This design was run with modified .lib files in place of the original ASAP7 PDK's. Gate delays, capacitances and power were changed (see the excerpt below), so these are not the results of the original ASAP7. The PDK's .lef, .gds and wire RC files are unchanged.

<file path="config.mk">
export PLATFORM = asap7
export DESIGN_NAME = mux_scan
export DESIGN_NICKNAME = d
export VERILOG_FILES = /design/src/rtl/mux_scan.sv
export SDC_FILE = /design/constraint.sdc
export NUM_CORES = 1
export LEC_CHECK = 0
export BC_NLDM_LIB_FILES = /design/modified/asap7sc7p5t_AO_RVT_FF_nldm_211120.lib /design/modified/asap7sc7p5t_INVBUF_RVT_FF_nldm_220122.lib /design/modified/asap7sc7p5t_OA_RVT_FF_nldm_211120.lib /design/modified/asap7sc7p5t_SIMPLE_RVT_FF_nldm_211120.lib /design/modified/asap7sc7p5t_SEQ_RVT_FF_nldm_220123.lib
export BUFFER_PORTS_ARGS = -buffer_cell BUFx2_ASAP7_75t_R
export CORE_ASPECT_RATIO = 0.8
export CORE_MARGIN = 1
export CORE_UTILIZATION = 50
export CORNER = BC
export DETAILED_ROUTE_END_ITERATION = 12
export PLACE_DENSITY = 0.74
export SETUP_SLACK_MARGIN = 50.0
export SYNTH_ARGS = -nofsm -noshare
export SYNTH_HDL_FRONTEND = slang
export SYNTH_SLANG_ARGS = --single-unit
</file>
<file path="constraint.sdc">
# times in ps, capacitances in fF
create_clock -name clk -period 210 [get_ports clk]
set_input_delay 10.5 -clock clk [delete_from_list [all_inputs] [get_ports clk]]
set_output_delay 10.5 -clock clk [all_outputs]
set_load 1 [all_outputs]
</file>
<file path="src/rtl/mux_scan.sv">
// Channel multiplexer with manual select and timed automatic scan.
// ch/dout are registered; ch_chg flags the cycle after ch takes a new value.
module mux_scan #(
    parameter  int CH_NUM = 4,
    parameter  int DATA_W = 1,
    parameter  int DWELL  = 12_000_000,
    localparam int SEL_W  = $clog2(CH_NUM)
) (
    input  logic                     clk,
    input  logic                     rst_n,
    input  logic [CH_NUM*DATA_W-1:0] din,
    input  logic                     mode,
    input  logic [SEL_W-1:0]         sel,
    input  logic                     hold,
    output logic [DATA_W-1:0]        dout,
    output logic [SEL_W-1:0]         ch,
    output logic                     ch_chg
);

    localparam int               CNT_W    = (DWELL > 1) ? $clog2(DWELL) : 1;
    localparam logic [CNT_W-1:0] CNT_LAST = CNT_W'(DWELL - 1);
    localparam logic [SEL_W-1:0] CH_LAST  = SEL_W'(CH_NUM - 1);
    localparam logic [SEL_W:0]   CH_LIM   = (SEL_W + 1)'(CH_NUM);

    typedef enum logic [1:0] {MANUAL, SCAN, PAUSE} state_t;

    state_t                       state, state_nxt;
    logic [CNT_W-1:0]             cnt, cnt_nxt;
    logic [SEL_W-1:0]             ch_nxt;
    logic [CH_NUM-1:0][DATA_W-1:0] din_a;
    logic                         sel_ok;

    assign din_a  = din;
    assign sel_ok = ({1'b0, sel} < CH_LIM);

    always_ff @(posedge clk or negedge rst_n) begin
        if (!rst_n) begin
            state  <= MANUAL;
            cnt    <= '0;
            ch     <= '0;
            dout   <= '0;
            ch_chg <= 1'b0;
        end else begin
            state  <= state_nxt;
            cnt    <= cnt_nxt;
            ch     <= ch_nxt;
            dout   <= din_a[ch_nxt];
            ch_chg <= (ch_nxt != ch);
        end
    end

    // A hold edge in SCAN already freezes; the PAUSE->SCAN edge does not count,
    // so the frozen count resumes on the first full SCAN cycle.
    always_comb begin
        state_nxt = state;
        cnt_nxt   = cnt;
        ch_nxt    = ch;
        if (!mode) begin
            state_nxt = MANUAL;
            cnt_nxt   = '0;
            if (sel_ok)
                ch_nxt = sel;
        end else begin
            case (state)
                MANUAL: begin
                    state_nxt = SCAN;
                    cnt_nxt   = '0;
                end
                SCAN: begin
                    if (hold) begin
                        state_nxt = PAUSE;
                    end else if (cnt == CNT_LAST) begin
                        cnt_nxt = '0;
                        ch_nxt  = (ch == CH_LAST) ? '0 : ch + SEL_W'(1);
                    end else begin
                        cnt_nxt = cnt + CNT_W'(1);
                    end
                end
                PAUSE: begin
                    if (!hold)
                        state_nxt = SCAN;
                end
                default: state_nxt = MANUAL;
            endcase
        end
    end

endmodule

</file>
<file path="asap7_excerpts/config.mk">
# Some lines of asap7/config.mk
# A value set with ?= is a default, which the design's own settings replace.
export DONT_USE_CELLS          = *x1p*_ASAP7* *xp*_ASAP7*
export DONT_USE_CELLS          += SDF* ICG*
export PLACE_DENSITY ?= 0.60
export MIN_ROUTING_LAYER       ?= M2
export MIN_CLK_ROUTING_LAYER   ?= M4
export MAX_ROUTING_LAYER       ?= M7
</file>
<file path="asap7_excerpts/tech.lef">
# Some lines of asap7/lef/asap7_tech_1x_201209.lef
LAYER M2
  TYPE ROUTING ;
  DIRECTION HORIZONTAL ;
  WIDTH 0.018 ;
  PITCH 0.045 0.036 ;
END M2
LAYER M3
  TYPE ROUTING ;
  DIRECTION VERTICAL ;
  PITCH 0.036 ;
  WIDTH 0.018 ;
END M3
LAYER M4
  TYPE ROUTING ;
  DIRECTION HORIZONTAL ;
  PITCH 0.048 ;
  WIDTH 0.024 ;
END M4
LAYER M5
  TYPE ROUTING ;
  DIRECTION VERTICAL ;
  PITCH 0.048 ;
  WIDTH 0.024 ;
END M5
LAYER M6
  TYPE ROUTING ;
  DIRECTION HORIZONTAL ;
  PITCH 0.064 ;
  WIDTH 0.032 ;
END M6
LAYER M7
  TYPE ROUTING ;
  DIRECTION VERTICAL ;
  PITCH 0.064 ;
  WIDTH 0.032 ;
  TYPE ROUTING ;
  DIRECTION VERTICAL ;
END M7
# Some lines of asap7/lef/asap7sc7p5t_28_R_1x_220121a.lef
SITE asap7sc7p5t
  CLASS CORE ;
  SIZE 0.054 BY 0.270 ;
END asap7sc7p5t
</file>
<file path="asap7_excerpts/setRC.tcl">
# Some lines of asap7/setRC.tcl
# Resistance in kohm and capacitance in fF, per um of wire. Final timing uses extracted values instead.
set_layer_rc -layer M2 -resistance 4.62311E-02 -capacitance 1.84542E-01
set_layer_rc -layer M3 -resistance 3.63251E-02 -capacitance 1.53955E-01
set_layer_rc -layer M4 -resistance 2.03083E-02 -capacitance 1.89434E-01
set_layer_rc -layer M5 -resistance 1.93005E-02 -capacitance 1.71593E-01
set_layer_rc -layer M6 -resistance 1.18619E-02 -capacitance 1.76146E-01
set_layer_rc -layer M7 -resistance 1.25311E-02 -capacitance 1.47030E-01
set_wire_rc -signal -resistance 3.23151E-02 -capacitance 1.73323E-01
set_wire_rc -clock -resistance 5.13971E-02 -capacitance 1.44549E-01
</file>
<file path="asap7_excerpts/modified/cells.lib">
/* modified .lib: these are not the original PDK's values */
/* An excerpt, not the whole library; the values are the modified ones that the flow read. Cells:
   for some kinds of gate, the type with the most instances after synthesis of run 1. It also covers
   part of the worst setup path after layout of run 1. Some of that path's arcs have their delay
   table, with only the index points near the path's slews and loads. Further tables are examples,
   with their first few index points only. Units and nominal conditions, the same in each file, are
   given once. Everything else is left out. */
/* /design/modified/asap7sc7p5t_AO_RVT_FF_nldm_211120.lib (modified) */
library (asap7sc7p5t_AO_RVT_FF_nldm_211120) {
  delay_model : table_lookup;
  capacitive_load_unit (1,ff);
  leakage_power_unit : "1pW";
  time_unit : "1ps";
  voltage_unit : "1V";
  input_threshold_pct_fall : 50;
  input_threshold_pct_rise : 50;
  nom_voltage : 0.77;
  output_threshold_pct_fall : 50;
  output_threshold_pct_rise : 50;
  slew_lower_threshold_pct_fall : 10;
  slew_lower_threshold_pct_rise : 10;
  slew_upper_threshold_pct_fall : 90;
  slew_upper_threshold_pct_rise : 90;
  lu_table_template (delay_template_7x7_x1) {
    variable_1 : input_net_transition;
    variable_2 : total_output_net_capacitance;
  }
  cell (AO21x1_ASAP7_75t_R) {
    area : 0.08748;
    leakage_power () {
      value : 93.4972;
    }
    pin (Y) {
      direction : output;
      function : "(A1 * A2) + (B)";
      max_capacitance : 46.08;
    }
    pin (A1) {
      direction : input;
      capacitance : 0.638608;
      rise_capacitance : 0.638608;
      fall_capacitance : 0.629945;
    }
    pin (A2) {
      direction : input;
      capacitance : 0.653198;
      rise_capacitance : 0.653198;
      fall_capacitance : 0.653021;
    }
    pin (B) {
      direction : input;
      capacitance : 0.653497;
      rise_capacitance : 0.645623;
      fall_capacitance : 0.653497;
    }
  }
  cell (AOI21x1_ASAP7_75t_R) {
    area : 0.11664;
    pin (Y) {
      direction : output;
      function : "(!A1 * !B) + (!A2 * !B)";
      max_capacitance : 23.04;
      timing () {
        related_pin : "A2";
        timing_sense : negative_unate;
        timing_type : combinational;
        cell_rise (delay_template_7x7_x1) {
          index_1 ("10, 20");
          index_2 ("0.36, 0.72");
          values ( \
            "8.93038, 10.0918", \
            "10.8042, 12.1722" \
          );
        }
      }
    }
    pin (A1) {
      direction : input;
      capacitance : 1.27698;
      rise_capacitance : 1.25998;
      fall_capacitance : 1.27698;
    }
    pin (A2) {
      direction : input;
      capacitance : 1.12246;
      rise_capacitance : 1.12151;
      fall_capacitance : 1.12246;
    }
    pin (B) {
      direction : input;
      capacitance : 1.27887;
      rise_capacitance : 1.27887;
      fall_capacitance : 1.2763;
    }
  }
}
/* /design/modified/asap7sc7p5t_INVBUF_RVT_FF_nldm_220122.lib (modified) */
library (asap7sc7p5t_INVBUF_RVT_FF_nldm_211120) {
  lu_table_template (delay_template_7x7_x1) {
    variable_1 : input_net_transition;
    variable_2 : total_output_net_capacitance;
  }
  cell (BUFx2_ASAP7_75t_R) {
    area : 0.0729;
    leakage_power () {
      value : 54.7965;
    }
    pin (Y) {
      direction : output;
      function : "A";
      max_capacitance : 92.16;
      timing () {
        related_pin : "A";
        timing_sense : positive_unate;
        timing_type : combinational;
        cell_rise (delay_template_7x7_x1) {
          index_1 ("5, 10");
          index_2 ("1.44, 2.88");
          values ( \
            "15.5279, 18.3264", \
            "17.3938, 20.1851" \
          );
        }
      }
    }
    pin (A) {
      direction : input;
      capacitance : 0.513567;
      rise_capacitance : 0.513567;
      fall_capacitance : 0.513268;
    }
  }
  cell (INVx1_ASAP7_75t_R) {
    area : 0.04374;
    leakage_power () {
      value : 20.8744;
    }
    pin (Y) {
      direction : output;
      function : "!A";
      max_capacitance : 46.08;
      timing () {
        related_pin : "A";
        timing_sense : negative_unate;
        timing_type : combinational;
        cell_rise (delay_template_7x7_x1) {
          index_1 ("5, 10");
          index_2 ("0.72, 1.44, 2.88");
          values ( \
            "6.48656, 8.95298, 13.7826", \
            "8.33247, 11.0532, 15.8611" \
          );
        }
      }
    }
    pin (A) {
      direction : input;
      capacitance : 0.731576;
      rise_capacitance : 0.731535;
      fall_capacitance : 0.731576;
    }
  }
}
/* /design/modified/asap7sc7p5t_OA_RVT_FF_nldm_211120.lib (modified) */
library (asap7sc7p5t_OA_RVT_FF_nldm_211120) {
  lu_table_template (delay_template_7x7_x1) {
    variable_1 : input_net_transition;
    variable_2 : total_output_net_capacitance;
  }
  power_lut_template (power_template_7x7_x1) {
    variable_1 : input_transition_time;
    variable_2 : total_output_net_capacitance;
  }
  cell (OAI21x1_ASAP7_75t_R) {
    area : 0.11664;
    leakage_power () {
      value : 68.6809;
    }
    pin (Y) {
      direction : output;
      function : "(!A1 * !A2) + (!B)";
      max_capacitance : 46.08;
      timing () {
        related_pin : "A1";
        timing_sense : negative_unate;
        timing_type : combinational;
        cell_rise (delay_template_7x7_x1) {
          index_1 ("5, 10");
          index_2 ("0.72, 1.44");
          values ( \
            "9.53012, 11.925", \
            "11.4119, 13.7692" \
          );
        }
      }
      internal_power () {
        related_pin : "B";
        when : "(!A1 * A2)";
        rise_power (power_template_7x7_x1) {
          index_1 ("5, 10, 20");
          index_2 ("0.72, 1.44, 2.88");
          values ( \
            "0.260032, 0.26506, 0.272053", \
            "0.254008, 0.257042, 0.263453", \
            "0.25408, 0.256383, 0.258781" \
          );
        }
      }
    }
    pin (A1) {
      direction : input;
      capacitance : 1.59858;
      rise_capacitance : 1.59858;
      fall_capacitance : 1.58015;
    }
    pin (A2) {
      direction : input;
      capacitance : 1.39181;
      rise_capacitance : 1.39012;
      fall_capacitance : 1.39181;
    }
    pin (B) {
      direction : input;
      capacitance : 1.77877;
      rise_capacitance : 1.77797;
      fall_capacitance : 1.77877;
    }
  }
}
/* /design/modified/asap7sc7p5t_SIMPLE_RVT_FF_nldm_211120.lib (modified) */
library (asap7sc7p5t_SIMPLE_RVT_FF_nldm_250407) {
  lu_table_template (delay_template_7x7) {
    variable_1 : input_net_transition;
    variable_2 : total_output_net_capacitance;
  }
  power_lut_template (power_template_7x7) {
    variable_1 : input_transition_time;
    variable_2 : total_output_net_capacitance;
  }
  cell (AND3x1_ASAP7_75t_R) {
    area : 0.08748;
    cell_leakage_power : 36.7549;
    leakage_power () {
      value : 36.7549;
    }
    pin (Y) {
      direction : output;
      function : "(A * B * C)";
      max_capacitance : 46.08;
      timing () {
        related_pin : "A";
        timing_sense : positive_unate;
        timing_type : combinational;
        cell_rise (delay_template_7x7) {
          index_1 ("5, 10, 20");
          index_2 ("0.72, 1.44, 2.88");
          values ( \
            "18.5999, 21.6229, 26.7847", \
            "20.0827, 23.0889, 28.2428", \
            "23.0221, 26.044, 31.2141" \
          );
        }
      }
      internal_power () {
        related_pin : "C";
        rise_power (power_template_7x7) {
          index_1 ("5, 10");
          index_2 ("0.72, 1.44");
          values ( \
            "0.181062, 0.185979", \
            "0.175724, 0.180588" \
          );
        }
      }
    }
    pin (A) {
      direction : input;
      capacitance : 0.731721;
      rise_capacitance : 0.730713;
      fall_capacitance : 0.731721;
    }
    pin (B) {
      direction : input;
      capacitance : 0.685941;
      rise_capacitance : 0.685941;
      fall_capacitance : 0.673429;
    }
    pin (C) {
      direction : input;
      capacitance : 0.722867;
      rise_capacitance : 0.722867;
      fall_capacitance : 0.709495;
    }
  }
  cell (MAJx2_ASAP7_75t_R) {
    area : 0.13122;
    cell_leakage_power : 161.507;
    leakage_power () {
      value : 161.507;
    }
    pin (Y) {
      direction : output;
      function : "(A * B) + (A * C) + (B * C)";
      max_capacitance : 92.16;
      timing () {
        related_pin : "A";
        timing_sense : positive_unate;
        timing_type : combinational;
        cell_rise (delay_template_7x7) {
          index_1 ("5, 10, 20");
          index_2 ("1.44, 2.88, 5.76");
          values ( \
            "12.5593, 14.5024, 17.8265", \
            "13.6509, 15.591, 18.907", \
            "15.8102, 17.7445, 21.0527" \
          );
        }
      }
    }
    pin (A) {
      direction : input;
      capacitance : 0.607282;
      rise_capacitance : 0.607282;
      fall_capacitance : 0.607;
    }
    pin (B) {
      direction : input;
      capacitance : 1.15064;
      rise_capacitance : 1.14048;
      fall_capacitance : 1.15064;
    }
    pin (C) {
      direction : input;
      capacitance : 0.990895;
      rise_capacitance : 0.988549;
      fall_capacitance : 0.990895;
    }
  }
  cell (NAND2x1_ASAP7_75t_R) {
    area : 0.08748;
    cell_leakage_power : 89.0878;
    leakage_power () {
      value : 89.0878;
    }
    pin (Y) {
      direction : output;
      function : "(!A) + (!B)";
      max_capacitance : 46.08;
      timing () {
        related_pin : "A";
        timing_sense : negative_unate;
        timing_type : combinational;
        cell_rise (delay_template_7x7) {
          index_1 ("5, 10, 20");
          index_2 ("0.72, 1.44");
          values ( \
            "7.13454, 8.97662", \
            "8.64246, 10.4955", \
            "11.3108, 13.5156" \
          );
        }
      }
    }
    pin (A) {
      direction : input;
      capacitance : 0.938713;
      rise_capacitance : 0.938713;
      fall_capacitance : 0.90942;
    }
    pin (B) {
      direction : input;
      capacitance : 0.940078;
      rise_capacitance : 0.938678;
      fall_capacitance : 0.940078;
    }
  }
  cell (NOR2x1_ASAP7_75t_R) {
    area : 0.08748;
    cell_leakage_power : 38.992;
    leakage_power () {
      value : 38.992;
    }
    pin (Y) {
      direction : output;
      function : "(!A * !B)";
      max_capacitance : 46.08;
      timing () {
        related_pin : "A";
        timing_sense : negative_unate;
        timing_type : combinational;
        cell_rise (delay_template_7x7) {
          index_1 ("5, 10, 20");
          index_2 ("0.72, 1.44, 2.88");
          values ( \
            "6.52121, 8.33682, 11.8879", \
            "7.69256, 9.56612, 13.135", \
            "9.20163, 11.4354, 15.401" \
          );
        }
      }
    }
    pin (A) {
      direction : input;
      capacitance : 1.39448;
      rise_capacitance : 1.34752;
      fall_capacitance : 1.39448;
    }
    pin (B) {
      direction : input;
      capacitance : 1.41336;
      rise_capacitance : 1.41336;
      fall_capacitance : 1.41085;
    }
  }
  cell (OR3x1_ASAP7_75t_R) {
    area : 0.08748;
    cell_leakage_power : 48.7805;
    leakage_power () {
      value : 48.7805;
    }
    pin (Y) {
      direction : output;
      function : "(A) + (B) + (C)";
      max_capacitance : 46.08;
      timing () {
        related_pin : "C";
        timing_sense : positive_unate;
        timing_type : combinational;
        cell_fall (delay_template_7x7) {
          index_1 ("20, 40");
          index_2 ("1.44, 2.88");
          values ( \
            "27.6273, 32.3562", \
            "30.5526, 35.418" \
          );
        }
      }
    }
    pin (A) {
      direction : input;
      capacitance : 0.784434;
      rise_capacitance : 0.784434;
      fall_capacitance : 0.78296;
    }
    pin (B) {
      direction : input;
      capacitance : 0.735824;
      rise_capacitance : 0.721752;
      fall_capacitance : 0.735824;
    }
    pin (C) {
      direction : input;
      capacitance : 0.775522;
      rise_capacitance : 0.759796;
      fall_capacitance : 0.775522;
    }
  }
  cell (OR4x1_ASAP7_75t_R) {
    area : 0.10206;
    pin (Y) {
      direction : output;
      function : "(A) + (B) + (C) + (D)";
      max_capacitance : 46.08;
      timing () {
        related_pin : "A";
        timing_sense : positive_unate;
        timing_type : combinational;
        cell_fall (delay_template_7x7) {
          index_1 ("5, 10, 20");
          index_2 ("0.72, 1.44, 2.88");
          values ( \
            "24.0868, 27.2779, 32.5052", \
            "25.2515, 28.447, 33.6625", \
            "28.2537, 31.4336, 36.6439" \
          );
        }
      }
    }
    pin (A) {
      direction : input;
      capacitance : 0.788316;
      rise_capacitance : 0.788316;
      fall_capacitance : 0.786456;
    }
    pin (B) {
      direction : input;
      capacitance : 0.736374;
      rise_capacitance : 0.722573;
      fall_capacitance : 0.736374;
    }
    pin (C) {
      direction : input;
      capacitance : 0.734801;
      rise_capacitance : 0.719599;
      fall_capacitance : 0.734801;
    }
    pin (D) {
      direction : input;
      capacitance : 0.756532;
      rise_capacitance : 0.740004;
      fall_capacitance : 0.756532;
    }
  }
  cell (TIEHIx1_ASAP7_75t_R) {
    area : 0.04374;
    cell_leakage_power : 0.908088;
    leakage_power () {
      value : 0.908088;
    }
    pin (H) {
      direction : output;
      function : "1";
    }
  }
  cell (XOR2x2_ASAP7_75t_R) {
    area : 0.16038;
    cell_leakage_power : 123.022;
    leakage_power () {
      value : 123.022;
    }
    pin (Y) {
      direction : output;
      function : "(A * !B) + (!A * B)";
      max_capacitance : 92.16;
      timing () {
        related_pin : "A";
        timing_sense : non_unate;
        timing_type : combinational;
        cell_rise (delay_template_7x7) {
          index_1 ("5, 10, 20");
          index_2 ("1.44, 2.88");
          values ( \
            "18.3073, 20.3562", \
            "19.4702, 21.5224", \
            "21.4927, 23.5466" \
          );
        }
      }
    }
    pin (A) {
      direction : input;
      capacitance : 0.985868;
      rise_capacitance : 0.909532;
      fall_capacitance : 0.985868;
    }
    pin (B) {
      direction : input;
      capacitance : 1.07092;
      rise_capacitance : 1.07092;
      fall_capacitance : 1.06445;
    }
  }
}
/* /design/modified/asap7sc7p5t_SEQ_RVT_FF_nldm_220123.lib (modified) */
library (asap7sc7p5t_SEQ_RVT_FF_nldm_220123) {
  lu_table_template (delay_template_7x7) {
    variable_1 : input_net_transition;
    variable_2 : total_output_net_capacitance;
  }
  power_lut_template (passive_power_template_7x1) {
    variable_1 : input_transition_time;
  }
  cell (DFFASRHQNx1_ASAP7_75t_R) {
    area : 0.37908;
    leakage_power () {
      value : 175.417;
    }
    pin (QN) {
      direction : output;
      function : "IQN";
      max_capacitance : 46.08;
      timing () {
        related_pin : "CLK";
        timing_sense : non_unate;
        timing_type : rising_edge;
        cell_fall (delay_template_7x7) {
          index_1 ("20, 40");
          index_2 ("1.44, 2.88");
          values ( \
            "37.6101, 42.9232", \
            "41.0934, 46.3988" \
          );
        }
      }
    }
    pin (CLK) {
      direction : input;
      capacitance : 0.483026;
      rise_capacitance : 0.483026;
      fall_capacitance : 0.48284;
      internal_power () {
        when : "(!D * !RESETN * !SETN * !QN)";
        rise_power (passive_power_template_7x1) {
          index_1 ("5, 10, 20");
          values ( \
            "0.230805, 0.227465, 0.224231" \
          );
        }
      }
    }
    pin (D) {
      direction : input;
      capacitance : 0.598492;
      rise_capacitance : 0.598492;
      fall_capacitance : 0.595691;
    }
    pin (RESETN) {
      direction : input;
      capacitance : 0.770793;
      rise_capacitance : 0.770793;
      fall_capacitance : 0.768291;
    }
    pin (SETN) {
      direction : input;
      capacitance : 1.11788;
      rise_capacitance : 1.11563;
      fall_capacitance : 1.11788;
    }
    ff (IQN,IQNN) {
      clear : "!SETN";
      clocked_on : "CLK";
      next_state : "!D";
      preset : "!RESETN";
    }
  }
}
</file>
The following results are with the modified .lib, not the original.
Word-level counts from Yosys, hierarchy flattened
Index checks and enable logic that the tools add are counted.
{ "totals": {"regBits": 30, "input_bits": 10, "output_inout_bits": 4, "wordCells": 35} }
{ "classes": {"add_sub_neg": 2, "n_lt_le_gt_ge": 1, "eq_ne": 9, "n_mux": 15, "reduce_logical": 3} }
{ "op_table": {"columns": ["cell", "count"], "rows": [
  ["$mux W24", 3],
  ["$pmux W24 S2", 1],
  ["$add A24 B1 Y24 const B", 1],
  ["$eq A24 B24 Y1 const B", 1],
  ["$mux W2", 8],
  ["$ne A3 B3 Y1 const B", 3],
  ["$pmux W2 S3", 1],
  ["$eq A2 B2 Y1 const B", 2],
  ["$reduce_and A2 Y1", 2],
  ["$lt A2 B3 Y1 const B", 1],
  ["$ne A3 B1 Y1 const B", 1],
  ["$add A2 B1 Y2 const B", 1],
  ["$bmux W1 S2", 1],
  ["$eq A2 B1 Y1 const B", 1],
  ["$logic_not A2 Y1", 1],
  ["$ne A2 B2 Y1", 1],
  ["$mux W1", 1]
]} }

Longest topological paths before layout
Gate-level depths: netlist of run 1.
{ "depth": {"depth_word": 8, "mapped_depth": 8, "mapped_depth_nobuf": 6} }

Least setup slack after synthesis of run 1
No wires, ideal clock.
{ "synth_timing": {"path_type": "reg-to-reg", "startpoint": "register cnt[11]", "endpoint": "register cnt[22]", "setup_ps": 12.9, "t_arrival_ps": 217.5, "t_required_ps": 197.1, "slack_ps": -20.3, "path_stages_with_launch": 9, "path_buffers": 2, "period_less_slack_ps": 230.3, "path_cell_list": "DFFASRHQNx1 -> BUFx6f -> OR3x1 -> OR2x2 -> OR4x1 -> OR3x2 -> BUFx12f -> OR3x1 -> AOI21x1"} }
{ "synth_between": {"elab_chain_cells": 5, "elab_cells_between_ends": 6, "cone_classes": "add/sub (1); eq/ne (1); mux (4)"} }
{ "synth_lines": {"columns": ["item", "line_no", "text"], "rows": [
  ["from (decl)", "28", "logic [CNT_W-1:0] cnt, cnt_nxt;"],
  ["from (signal assigned)", "45", "cnt <= cnt_nxt;"],
  ["$add A24 B1 Y24 / $eq A24 B24 Y1 (equally long branches)", "76, 72", null],
  ["$mux W24 *", "72", "end else if (cnt == CNT_LAST) begin"],
  ["$mux W24 *", "70", "if (hold) begin"],
  ["$pmux W24 S2 *", "64", "case (state)"],
  ["$mux W24 *", "58", "if (!mode) begin"]
]} }
Mark *: on every way between the ends. The rest lies on a longest branch, timed or not. The select of a mux whose other input is x is not followed.
A chain may end at the register's enable or synchronous reset.

Worst setup path in the final report of run 1
Ends and elaborated chain as after synthesis.

Use of the excerpt's cells after synthesis of run 1
{ "synth_cell_usage": {"columns": ["lib_cell", "count", "area_um2"], "rows": [
  ["DFFASRHQNx1", 30, 11.372],
  ["AND3x1", 22, 1.925],
  ["INVx1", 20, 0.875],
  ["OR3x1", 13, 1.137],
  ["OAI21x1", 12, 1.400],
  ["XOR2x2", 8, 1.283],
  ["BUFx2", 8, 0.583],
  ["OR4x1", 7, 0.714],
  ["AO21x1", 6, 0.525],
  ["NAND2x1", 6, 0.525],
  ["NOR2x1", 5, 0.437],
  ["AOI21x1", 2, 0.233],
  ["MAJx2", 1, 0.131],
  ["TIEHIx1", 1, 0.044],
  ["other types (24)", 54, 6.561],
  ["total", 195, 27.746]
]} }

Cell delays on the worst setup path of the routed design of run 1
Extracted parasitics: loads include the wires, and delays are computed at the effective capacitance, not at the whole load.
{ "layout_path_start": {"path_type": "reg-to-reg", "launch_clk_at_ps": 44.2} }
{ "layout_path_arcs": {"columns": ["lib_cell", "pins", "edge_in_out", "wire_delay_in_ps", "in_slew_ps", "fanout", "load_fF", "cell_delay_ps"], "rows": [
  ["DFFASRHQNx1", "CLK->QN", "rise->fall", 0.0, 25.7, 3, 2.42, 42.1],
  ["OR3x1", "B->Y", "fall->fall", 0.2, 20.9, 2, 1.64, 28.6],
  ["OR2x2", "B->Y", "fall->fall", 0.1, 14.9, 2, 1.71, 21.8],
  ["OR4x1", "A->Y", "fall->fall", 0.2, 10.1, 3, 2.83, 33.3],
  ["OR3x2", "C->Y", "fall->fall", 0.3, 23.8, 5, 6.75, 40.2],
  ["OR3x1", "C->Y", "fall->fall", 0.8, 27.5, 2, 1.96, 30.4],
  ["AOI21x1", "A2->Y", "fall->rise", 0.2, 17.0, 1, 0.67, 11.3]
]} }
{ "layout_path_end": {"t_arrival_ps": 253.7, "t_required_ps": 243.3, "slack_ps": -10.4} }

The following results are with the modified .lib, not the original.
==> flow_metrics.py, run 1 <==
metrics = {
    "outcome": {
        "status": "finished, violations left",
        "violations": "setup timing",
    },
    "logic_synthesis": {
        "postSynth.asyncResetShare_pct": 100.0,
        "yosys.cell_types.count": 38,
        "synthesis.area_per_instance_um2": 0.1423,
        "synth-simple-area-share_pct": 28.53,
        "netlist.top_cell.by_area": "DFFASRHQNx1",
        "synth_compound_gate_area_share_pct": 16.18,
        "synthCells": 195,
        "combinational_family_with_the_most_area_after_synthesis": "simple AND/OR/NAND/NOR gates",
        "synth_fa_ha_area_share_pct": 0.4729,
        "number_of_synthesis_warnings": 1,
        "synth-seq-cells": 30,
        "netlist_area_um2": 27.75,
        "synth.top_cell.area_share_pct": 40.99,
        "synth_sequential_area_ratio_pct": 40.99,
        "yosys.area_share.xor_xnor_pct": 5.780,
        "dominantRegCellSynth": "DFFASRHQNx1",
        "ys_top_cells_by_area": "DFFASRHQNx1 41%, AND3x1 6.9%, OAI21x1 5.0%, XOR2x2 4.6%, OR3x1 4.1%",
    },
    "power_and_ir_drop": {
        "worst_ir_drop_vdd_v": 0.001567,
        "sequentialPowerShare_pct": 34.4,
        "clock_power_share_pct": 39.0,
        "power_density_nw_per_um2": 7412,
        "total_leakage_power_nw": 16.40,
        "comb_power_share_pct": 26.6,
        "power_switching_w": 0.0001240,
        "cell_internal_pwr_w": 0.0001494,
        "switching_share_pct": 45.37,
    },
    "critical_path": {
        "critPathMostFrequentCell": "OR3x1",
        "timing.critical_path.cells": "OR3x1 -> OR2x2 -> OR4x1 -> OR3x2 -> OR3x1 -> AOI21x1",
        "max_stage_delay_ps": 42,
        "timing_worst_setup_path_type": "flop to flop",
        "critical_path_capture_point_type": "flop",
        "crit_path_max_delay_family": "simple AND/OR/NAND/NOR gates",
        "crit_buf_inv": 0,
        "critical_path_arrival_ps": 254,
        "cp_max_fo": 5,
        "worst_path_max_delay_cell": "DFFASRHQNx1",
        "critical_path_required_ps": 243,
        "cp-start-kind": "flop",
    },
    "timing": {
        "min_period_over_period_pct": 104.9,
        "finalSetupViolations": 11,
        "fmax_mhz": 4538,
        "final-max-slew-violation-count": 0,
        "tightestPinTransition_ps": 118.0,
        "final_hold_viol_count": 0,
        "rsz_0062_raised_after_global_routing": "true",
        "setup_ws_ps": -10.35,
        "slew-limit-headroom_pct": 63.13,
        "finalCriticalPeriod_ps": 220.4,
        "finClkSkew_ps": 3.192,
    },
    "global_routing": {
        "grt_first_pass_wirelength_um": 919,
        "grtUsageTotal_pct": 7.851,
        "globalRouteOverflowTotal": 0,
        "pin_count_of_the_biggest_net_entering_global_routing": 31,
        "first_global_vias": 2071,
    },
    "die": {
        "initial_core_util_pct": 51.82,
        "die-height_um": 8.662,
        "die_width_um": 10.33,
        "core-area_um2": 53.54,
        "boundaryPins": 14,
        "std_cell_rows": 24,
        "dieArea_um2": 89.46,
    },
    "route": {
        "detail_route.drc_violations": 0,
        "drt_pass1_iterations": 2,
        "route.detailed.vias_per_inst": 6.574,
        "initialDrtViolationCount": 69,
        "via_count": 2209,
        "antenna_violating_nets_post_route": 0,
        "wirelength_um": 559,
        "wl_per_cell_um": 1.664,
    },
    "placement": {
        "place.port_buffers": 13,
        "place.gp.congestion": 0.5573,
        "number_of_placed_cells_counting_well_taps": 313,
        "dpl.hpwl_um": 401.2,
        "placement_setup_slack_ps": -14.02,
    },
    "clock_network": {
        "tritoncts": "built",
        "cts_inserted_buffers": 5,
        "clk_root_buffer_cell": "BUFx2",
        "clk_latency_ps": 44,
        "h-tree-depth": 2,
        "clk_pin_slew_worst_paths_ps": 26,
        "clock-sinks": 30,
        "max-clock-path-buffers": 2,
    },
    "final_layout": {
        "final_cell_count_no_fill": 336,
        "seqCellArea_um2": 11.37,
        "fillerInstances": 287,
        "num-nets-final": 297,
        "share_of_cells_above_drive_strength_1_pct": 45.14,
        "area_delta_synth_final_pct": 32.95,
        "multiInputGateArea_um2": 14.99,
        "antennaDiodeCount": 0,
    },
    "hold_path": {
        "min-delay-path-class": "primary input to flop",
    },
    "run": {
        "max_cap_violations": 0,
    },
}
==> worst reg2reg max path: stages (launching register included) <==
cell and delay [ps]:
DFFASRHQNx1 42, OR3x1 29, OR2x2 22, OR4x1 34, OR3x2 40, OR3x1 31, AOI21x1 12
==> layout make-up <==
cell class,instances,share of cell area [%]
Tap cell,48,3.794
Inverter,21,2.688
Timing Repair Buffer,68,16.56
Tie cell,30,3.557
Multi-Input combinational cell,131,40.63
Sequential cell,30,30.83
Clock buffer,8,1.937
==> synth_stat cells (all sizes together) (3+ instances only) <==
master and instances:
AND2 10, AND3 23, AO21 6, AO211 3, BUF 13, DFFASRHQN 30
INV 21, NAND2 6, NOR2 5, NOR3 3, OA21 4, OAI21 12
OR2 4, OR3 16, OR4 9, OR5 3, XOR2 8
==> metal layers <==
layer	wire length (µm)	vias up	global-route usage [%]	share of wire, %
M1	-	831	-	-
M2	212	1228	17.78	38
M3	286	131	16.04	51
M4	45	19	2.278	8.1
M5	14	0	1.936	2.5
M6	0	0	0	0
M7	0	-	0	0
==> per-stage QoR <==
stage	hold slack (ps)	utilization, %	setup TNS (ps)	cell area, µm²	total power (W)
4_1_cts	1.294	67.13	-49.06	35.94	0.0002720
3_3_place_gp	34.65	63.34	-45.27	33.91	0.0001605
3_5_place_dp	35.81	63.34	-71.17	33.91	0.0001613
2_1_floorplan	-3.699	-	-110.0	29.57	0.0001447
5_1_grt	1.553	68.90	-109.6	36.89	0.0002851
6_report	2.957	68.90	-68.33	36.89	0.0002734
==> logic make-up after synthesis <==
group	after synthesis
adder cells (fa/ha/maj)	1
AO/OA/AOI/OAI	36
AND/OR/NAND/NOR	83
buffers and inverters	34
XOR/XNOR	10
other	1
flip-flops	30
==> cells in the final DEF (no fill, tap or decap), types with 2 or more instances in the layout <==
cell type and instances:
AND2x2 3, AND2x4 7, AND3x1 22, AND4x1 2
AO211x2 3, AO21x1 4, AO21x2 2, AO22x1 2
AOI21x1 2, BUFx2 22, BUFx3 44, BUFx4f 3
BUFx6f 7, DFFASRHQNx1 30, INVx1 18, INVx2 2
NAND2x1 5, NOR2x1 4, NOR3x1 2, OA211x2 2
OA21x2 4, OAI21x1 12, OR2x2 4, OR3x1 11
OR3x2 6, OR4x1 5, OR4x2 4, OR5x1 3
TIEHIx1 30, XNOR2x2 2, XOR2x2 8
==> sequential cells by signal, summed over array words and instances, names as in the netlist <==
register / flops
state: 2
dout: 1
ch: 2
cnt: 24
ch_chg: 1
==> what timing repair did <==
item                       4_1_cts  5_1_grt
pin swaps                       20       14
setup endpoints to repair       28       27
setup buffers                    5        5
hold endpoints to repair        33        1
gates cloned                     1        0
resized for setup               13        7
hold buffers                     3        1
==> worst paths after layout <==
check,end,start,depth (start not counted),slack (ps)
worst min register to register,cnt[16],cnt[16],1,45
max in group asynchronous,state[0],rst_n,2,181
worst min-delay path,ch[0],sel[0],4,3
worst max register to register,cnt[22],cnt[11],6,-10
min in group asynchronous,cnt[15],rst_n,2,4
worst max-delay path,cnt[22],cnt[11],6,-10
==> power by group through the flow <==
stage / registers, W / logic (W) / clock network, W
floorplan: 0.0000965 / 0.0000482 / 0
global route: 0.0000942 / 0.0000768 / 0.000114
finish: 0.0000939 / 0.0000728 / 0.000107
global placement: 0.0000980 / 0.0000625 / 0
CTS: 0.0000939 / 0.0000700 / 0.000108
detailed placement: 0.0000981 / 0.0000632 / 0
(Power assumes the default switching activity.)
==> inputs of run 2 (changes only) <==
- PLACE_DENSITY: 0.74 -> 0.72
- clock period: 210 -> 280 ps (I/O delays scaled with it)
The following results are with the modified .lib, not the original.
==> run 2 against run 1 <==
  * The flow now finishes without violations
  * Non-clock buffer count decreased by 27
  * Count of clock-buffer cells in the layout is 1 lower
  * Clock skew rose by 0.14 ps
  * Utilization down 6.8 points
  * Final cell count shrank 8.3%
  * Wire length fell by 18%
  * Design area is 9.9% lower
  * Critical endpoint is now dout
==> flow_metrics.py, run 2 (synthesis gave the netlist of run 1 again) <==
metrics = {
    "die": {
        "boundaryPins": 14,
        "core-area_um2": 53.54,
        "die-height_um": 8.662,
        "std_cell_rows": 24,
        "initial_core_util_pct": 51.82,
        "die_width_um": 10.33,
        "dieArea_um2": 89.46,
    },
    "timing": {
        "final-max-slew-violation-count": 0,
        "final_hold_viol_count": 0,
        "rsz_0062_raised_after_global_routing": "false",
        "slew-limit-headroom_pct": 63.44,
        "finalCriticalPeriod_ps": 224.2,
        "fin_worst_hold_slack_ps": 5.762,
        "setup_ws_ps": 55.80,
        "tightestPinTransition_ps": 117.0,
        "setup_tns_final_ps": 0,
        "fmax_mhz": 4460,
        "min_period_over_period_pct": 80.07,
        "finClkSkew_ps": 3.336,
        "finalSetupViolations": 0,
    },
    "global_routing": {
        "first_global_vias": 1779,
        "grt_first_pass_wirelength_um": 755,
        "grtUsageTotal_pct": 6.438,
        "pin_count_of_the_biggest_net_entering_global_routing": 31,
        "globalRouteOverflowTotal": 0,
    },
    "clock_network": {
        "clk_latency_ps": 43,
        "clk_pin_slew_worst_paths_ps": 23,
        "tritoncts": "built",
        "h-tree-depth": 2,
        "max-clock-path-buffers": 2,
        "cts_inserted_buffers": 5,
        "clock-sinks": 30,
        "clk_root_buffer_cell": "BUFx2",
    },
    "critical_path": {
        "timing_worst_setup_path_type": "flop to flop",
        "critical_path_arrival_ps": 255,
        "reg2regPathDepth": 6,
        "cp_max_fo": 5,
        "crit_start": "cnt[18]",
        "critical_path_required_ps": 311,
        "ff2ff_setup_slack_ps": 56,
        "cp-start-kind": "flop",
        "reg2reg_to": "dout",
        "r2r_start": "cnt[18]",
        "critical_path_capture_point_type": "flop",
    },
    "route": {
        "wirelength_um": 458,
        "initialDrtViolationCount": 12,
        "detail_route.drc_violations": 0,
        "via_count": 2001,
        "wl_per_cell_um": 1.487,
        "route.detailed.vias_per_inst": 6.497,
        "drt_pass1_iterations": 3,
        "antenna_violating_nets_post_route": 0,
    },
    "placement": {
        "place.gp.congestion": 0.5343,
        "dpl.hpwl_um": 327.7,
        "place.port_buffers": 13,
        "placement_setup_slack_ps": 43.97,
    },
    "power_and_ir_drop": {
        "finalPower_w": 0.0001818,
        "total_leakage_power_nw": 13.30,
        "worst_ir_drop_vdd_v": 0.001489,
        "power_density_nw_per_um2": 5472,
    },
    "final_layout": {
        "area_delta_synth_final_pct": 19.76,
        "num-nets-final": 270,
        "share_of_cells_above_drive_strength_1_pct": 36.15,
        "antennaDiodeCount": 0,
        "largest-register": "cnt",
        "reg_top3": "cnt (24), ch (2), state (2)",
        "post-route-util_pct": 62.06,
        "number_of_flip_flops_in_the_largest_register": 24,
        "most-common-layout-cells": "30 x DFFASRHQNx1, 30 x TIEHIx1, 24 x BUFx3",
    },
    "run": {
        "max_cap_violations": 0,
    },
    "outcome": {
        "status": "completed",
    },
    "hold_path": {
        "min-delay-path-class": "primary input to asynchronous set/reset pin",
    },
}
run 2: cell count changes in the layout (fill, tap and decap cells not counted), sizes merged:
cell and change:
BUF -28
run 2: how the worst max path moves through the flow:
stage | end | slack (ps)
2_1_floorplan | cnt[22] | 51
3_3_place_gp | cnt[22] | 45
3_5_place_dp | cnt[21] | 44
4_1_cts | dout | 50
5_1_grt | dout | 51
6_report | dout | 56
run 2: area by class of cell:
class / count / area [µm²]
inverter: 21 / 0.9477
tap: 48 / 1.400
sequential: 30 / 11.37
timing repair buffer: 41 / 3.412
multi-input combinational: 131 / 14.27
clock buffer: 7 / 0.5103
fill: 290 / 20.31
tie: 30 / 1.312
run 2: report_power, final:
part | switching, W | leakage [nW] | total, W | internal, W
registers | 0.00000432 | 2.82 | 0.0000719 | 0.0000676
logic | 0.0000299 | 10.3 | 0.0000447 | 0.0000148
clock network | 0.0000484 | 0.192 | 0.0000652 | 0.0000168
total | 0.0000826 | 13.3 | 0.000182 | 0.0000992
run 2: layer usage:
metal / wire (µm) / vias to the layer above / track usage, %
M6: 0 / 0 / 0
M3: 213 / 95 / 11.38
M5: 14 / 0 / 2.172
M2: 195 / 1112 / 16.09
M7: 0 / - / 0
M4: 34 / 17 / 1.965
M1: - / 777 / -
run 2: what timing repair did:
item                       4_1_cts  5_1_grt
resized for setup                3        1
setup endpoints to repair       12        7
hold endpoints to repair        25        0
setup buffers                    7       15
gates cloned                     1        0
pin swaps                        2        6
hold buffers                     3        0
run 2: worst max-delay path, cell delays in order (launching register included):
cell	delay [ps]
DFFASRHQNx1	45
OR2x2	30
OR4x1	35
OR3x2	39
AO211x2	23
AO32x1	30
OAI21x1	9
run 2: metrics by stage:
step	instances	area, µm²
final	308	33.23
after global routing	308	33.23
after CTS	293	31.84
after detailed placement	275	30.37
after global placement	275	30.37
after floorplan	224	29.01
==> inputs of run 3 (changes only) <==
- clock period: 280 -> 220 ps (I/O delays scaled with it)
The following results are with the modified .lib, not the original.
==> run 3 against run 2 <==
  * Final cell count grew 9.1%
  * Largest power group unchanged
  * Via count grew 7.6%
  * Design area grew 9.6%
==> flow_metrics.py, run 3 (synthesis gave the netlist of run 1 again) <==
metrics = {
    "timing": {
        "fin_worst_hold_slack_ps": 3.482,
        "final_hold_viol_count": 0,
        "fmax_mhz": 4554,
        "rsz_0062_raised_after_global_routing": "true",
        "finalCriticalPeriod_ps": 219.6,
        "final-max-slew-violation-count": 0,
        "tightestPinTransition_ps": 110.3,
        "min_period_over_period_pct": 99.81,
        "finalSetupViolations": 0,
        "slew-limit-headroom_pct": 65.52,
        "finClkSkew_ps": 3.783,
    },
    "route": {
        "antenna_violating_nets_post_route": 0,
        "detail_route.drc_violations": 0,
        "initialDrtViolationCount": 48,
        "drt_pass1_iterations": 4,
        "route.detailed.vias_per_inst": 6.411,
        "wl_per_cell_um": 1.524,
        "m4RoutedLength_um": 39,
        "wirelength_um": 512,
        "via_count": 2154,
        "m2Wirelength_um": 208,
        "detailroute.wirelength.m3_um": 243,
    },
    "power_and_ir_drop": {
        "cell_internal_pwr_w": 0.0001301,
        "switching_share_pct": 45.51,
        "comb_power_share_pct": 27.3,
        "finalPower_w": 0.0002387,
        "worst_ir_drop_vdd_v": 0.001639,
        "power_density_nw_per_um2": 6554,
        "clock_power_share_pct": 34.7,
        "total_leakage_power_nw": 16.30,
        "power_switching_w": 0.0001086,
        "sequentialPowerShare_pct": 38.1,
    },
    "placement": {
        "place.port_buffers": 13,
        "total_cell_area_at_the_placement_stage_um2": 33.50,
        "place.gp.congestion": 0.5513,
        "number_of_placed_cells_counting_well_taps": 307,
        "dpl.hpwl_um": 374.5,
    },
    "clock_network": {
        "h-tree-depth": 2,
        "clock-sinks": 30,
        "max-clock-path-buffers": 2,
        "clk_pin_slew_worst_paths_ps": 23,
        "cts_inserted_buffers": 5,
        "clk_latency_ps": 43,
        "clk_root_buffer_cell": "BUFx2",
        "tritoncts": "built",
    },
    "final_layout": {
        "number_of_flip_flops_in_the_largest_register": 24,
        "area_delta_synth_final_pct": 31.27,
        "largest-register": "cnt",
        "share_of_cells_above_drive_strength_1_pct": 44.10,
        "antennaDiodeCount": 0,
        "final_cell_count_no_fill": 336,
        "post-route-util_pct": 68.03,
        "most-common-layout-cells": "46 x BUFx3, 30 x DFFASRHQNx1, 30 x TIEHIx1",
        "reg_top3": "cnt (24), ch (2), state (2)",
        "fin_area_um2": 36.42,
        "mostFrequentLayoutCell": "BUFx3",
        "num-nets-final": 299,
    },
    "critical_path": {
        "timing_worst_setup_path_type": "flop to flop",
        "critical_path_required_ps": 252,
        "critical_path_arrival_ps": 251,
        "cp-start-kind": "flop",
        "critical_path_capture_point_type": "flop",
        "ff2ff_setup_slack_ps": 0.4,
        "cp_max_fo": 5,
    },
    "outcome": {
        "status": "completed",
    },
    "global_routing": {
        "first_global_vias": 2007,
        "grtUsageTotal_pct": 7.347,
        "grt_first_pass_wirelength_um": 847,
        "globalRouteOverflowTotal": 0,
        "pin_count_of_the_biggest_net_entering_global_routing": 31,
    },
    "run": {
        "max_cap_violations": 0,
    },
    "hold_path": {
        "min-delay-path-class": "primary input to flop",
    },
    "die": {
        "core-area_um2": 53.54,
        "dieArea_um2": 89.46,
        "boundaryPins": 14,
        "std_cell_rows": 24,
        "die-height_um": 8.662,
        "die_width_um": 10.33,
        "initial_core_util_pct": 51.82,
    },
}
[run 3: changes by cell type in the layout (fill, tap and decap cells not counted), sizes merged]
cell and delta:
BUF +28
[run 3: critical path, cell delays in order (launching register included)]
cell         delay (ps)
DFFASRHQNx1          41
OR4x1                35
OR4x1                34
OR3x2                39
AO211x2              23
AO32x1               27
OAI21x1               9
[run 3: per-layer routing]
metal  track usage, %  share of wire [%]
M5              3.022                3.7
M7                  0                  0
M6                  0                  0
M2              16.87                 41
M3              14.09                 47
M4              1.921                7.6
[run 3: path summary, 6_finish.rpt]
kind | endpoint | from | cells after the start
min reg2reg | cnt[22] | cnt[22] | 1
max reg2reg | dout | cnt[12] | 6
min | ch[0] | sel[0] | 4
min in group asynchronous | cnt[1] | rst_n | 2
max in group asynchronous | cnt[13] | rst_n | 2
max | dout | cnt[12] | 6
[run 3: power by group through the flow]
stage               Sequential (W)   Clock, W  Combinational, W
floorplan                0.0000921          0         0.0000460
global placement         0.0000936          0         0.0000601
detailed placement       0.0000936          0         0.0000602
CTS                      0.0000908  0.0000845         0.0000641
global route             0.0000912  0.0000902         0.0000686
finish                   0.0000908  0.0000828         0.0000651
[run 3: layout make-up]
class	count	area [µm²]
multi-input combinational	131	14.73
inverter	21	0.9914
tie	30	1.312
tap	48	1.400
sequential	30	11.37
clock buffer	6	0.4811
timing repair buffer	70	6.138
fill	276	17.12
[run 3: timing repair]
action,CTS,global route
setup buffers,11,5
resized for setup,6,3
hold buffers,6,0
gates cloned,1,0
endpoints found under the setup margin,26,27
hold endpoints to repair,34,0
pin swaps,18,13
[run 3: per-stage QoR]
| step | setup TNS, ps | worst slack, ps |
|---|---|---|
| 3_3_place_gp | -4.981 | -2.634 |
| 2_1_floorplan | -32.19 | -8.978 |
| 5_1_grt | -4.494 | -2.713 |
| 3_5_place_dp | -10.94 | -4.716 |
| 6_report | 0 | 0.4158 |
| 4_1_cts | 0 | 2.514 |
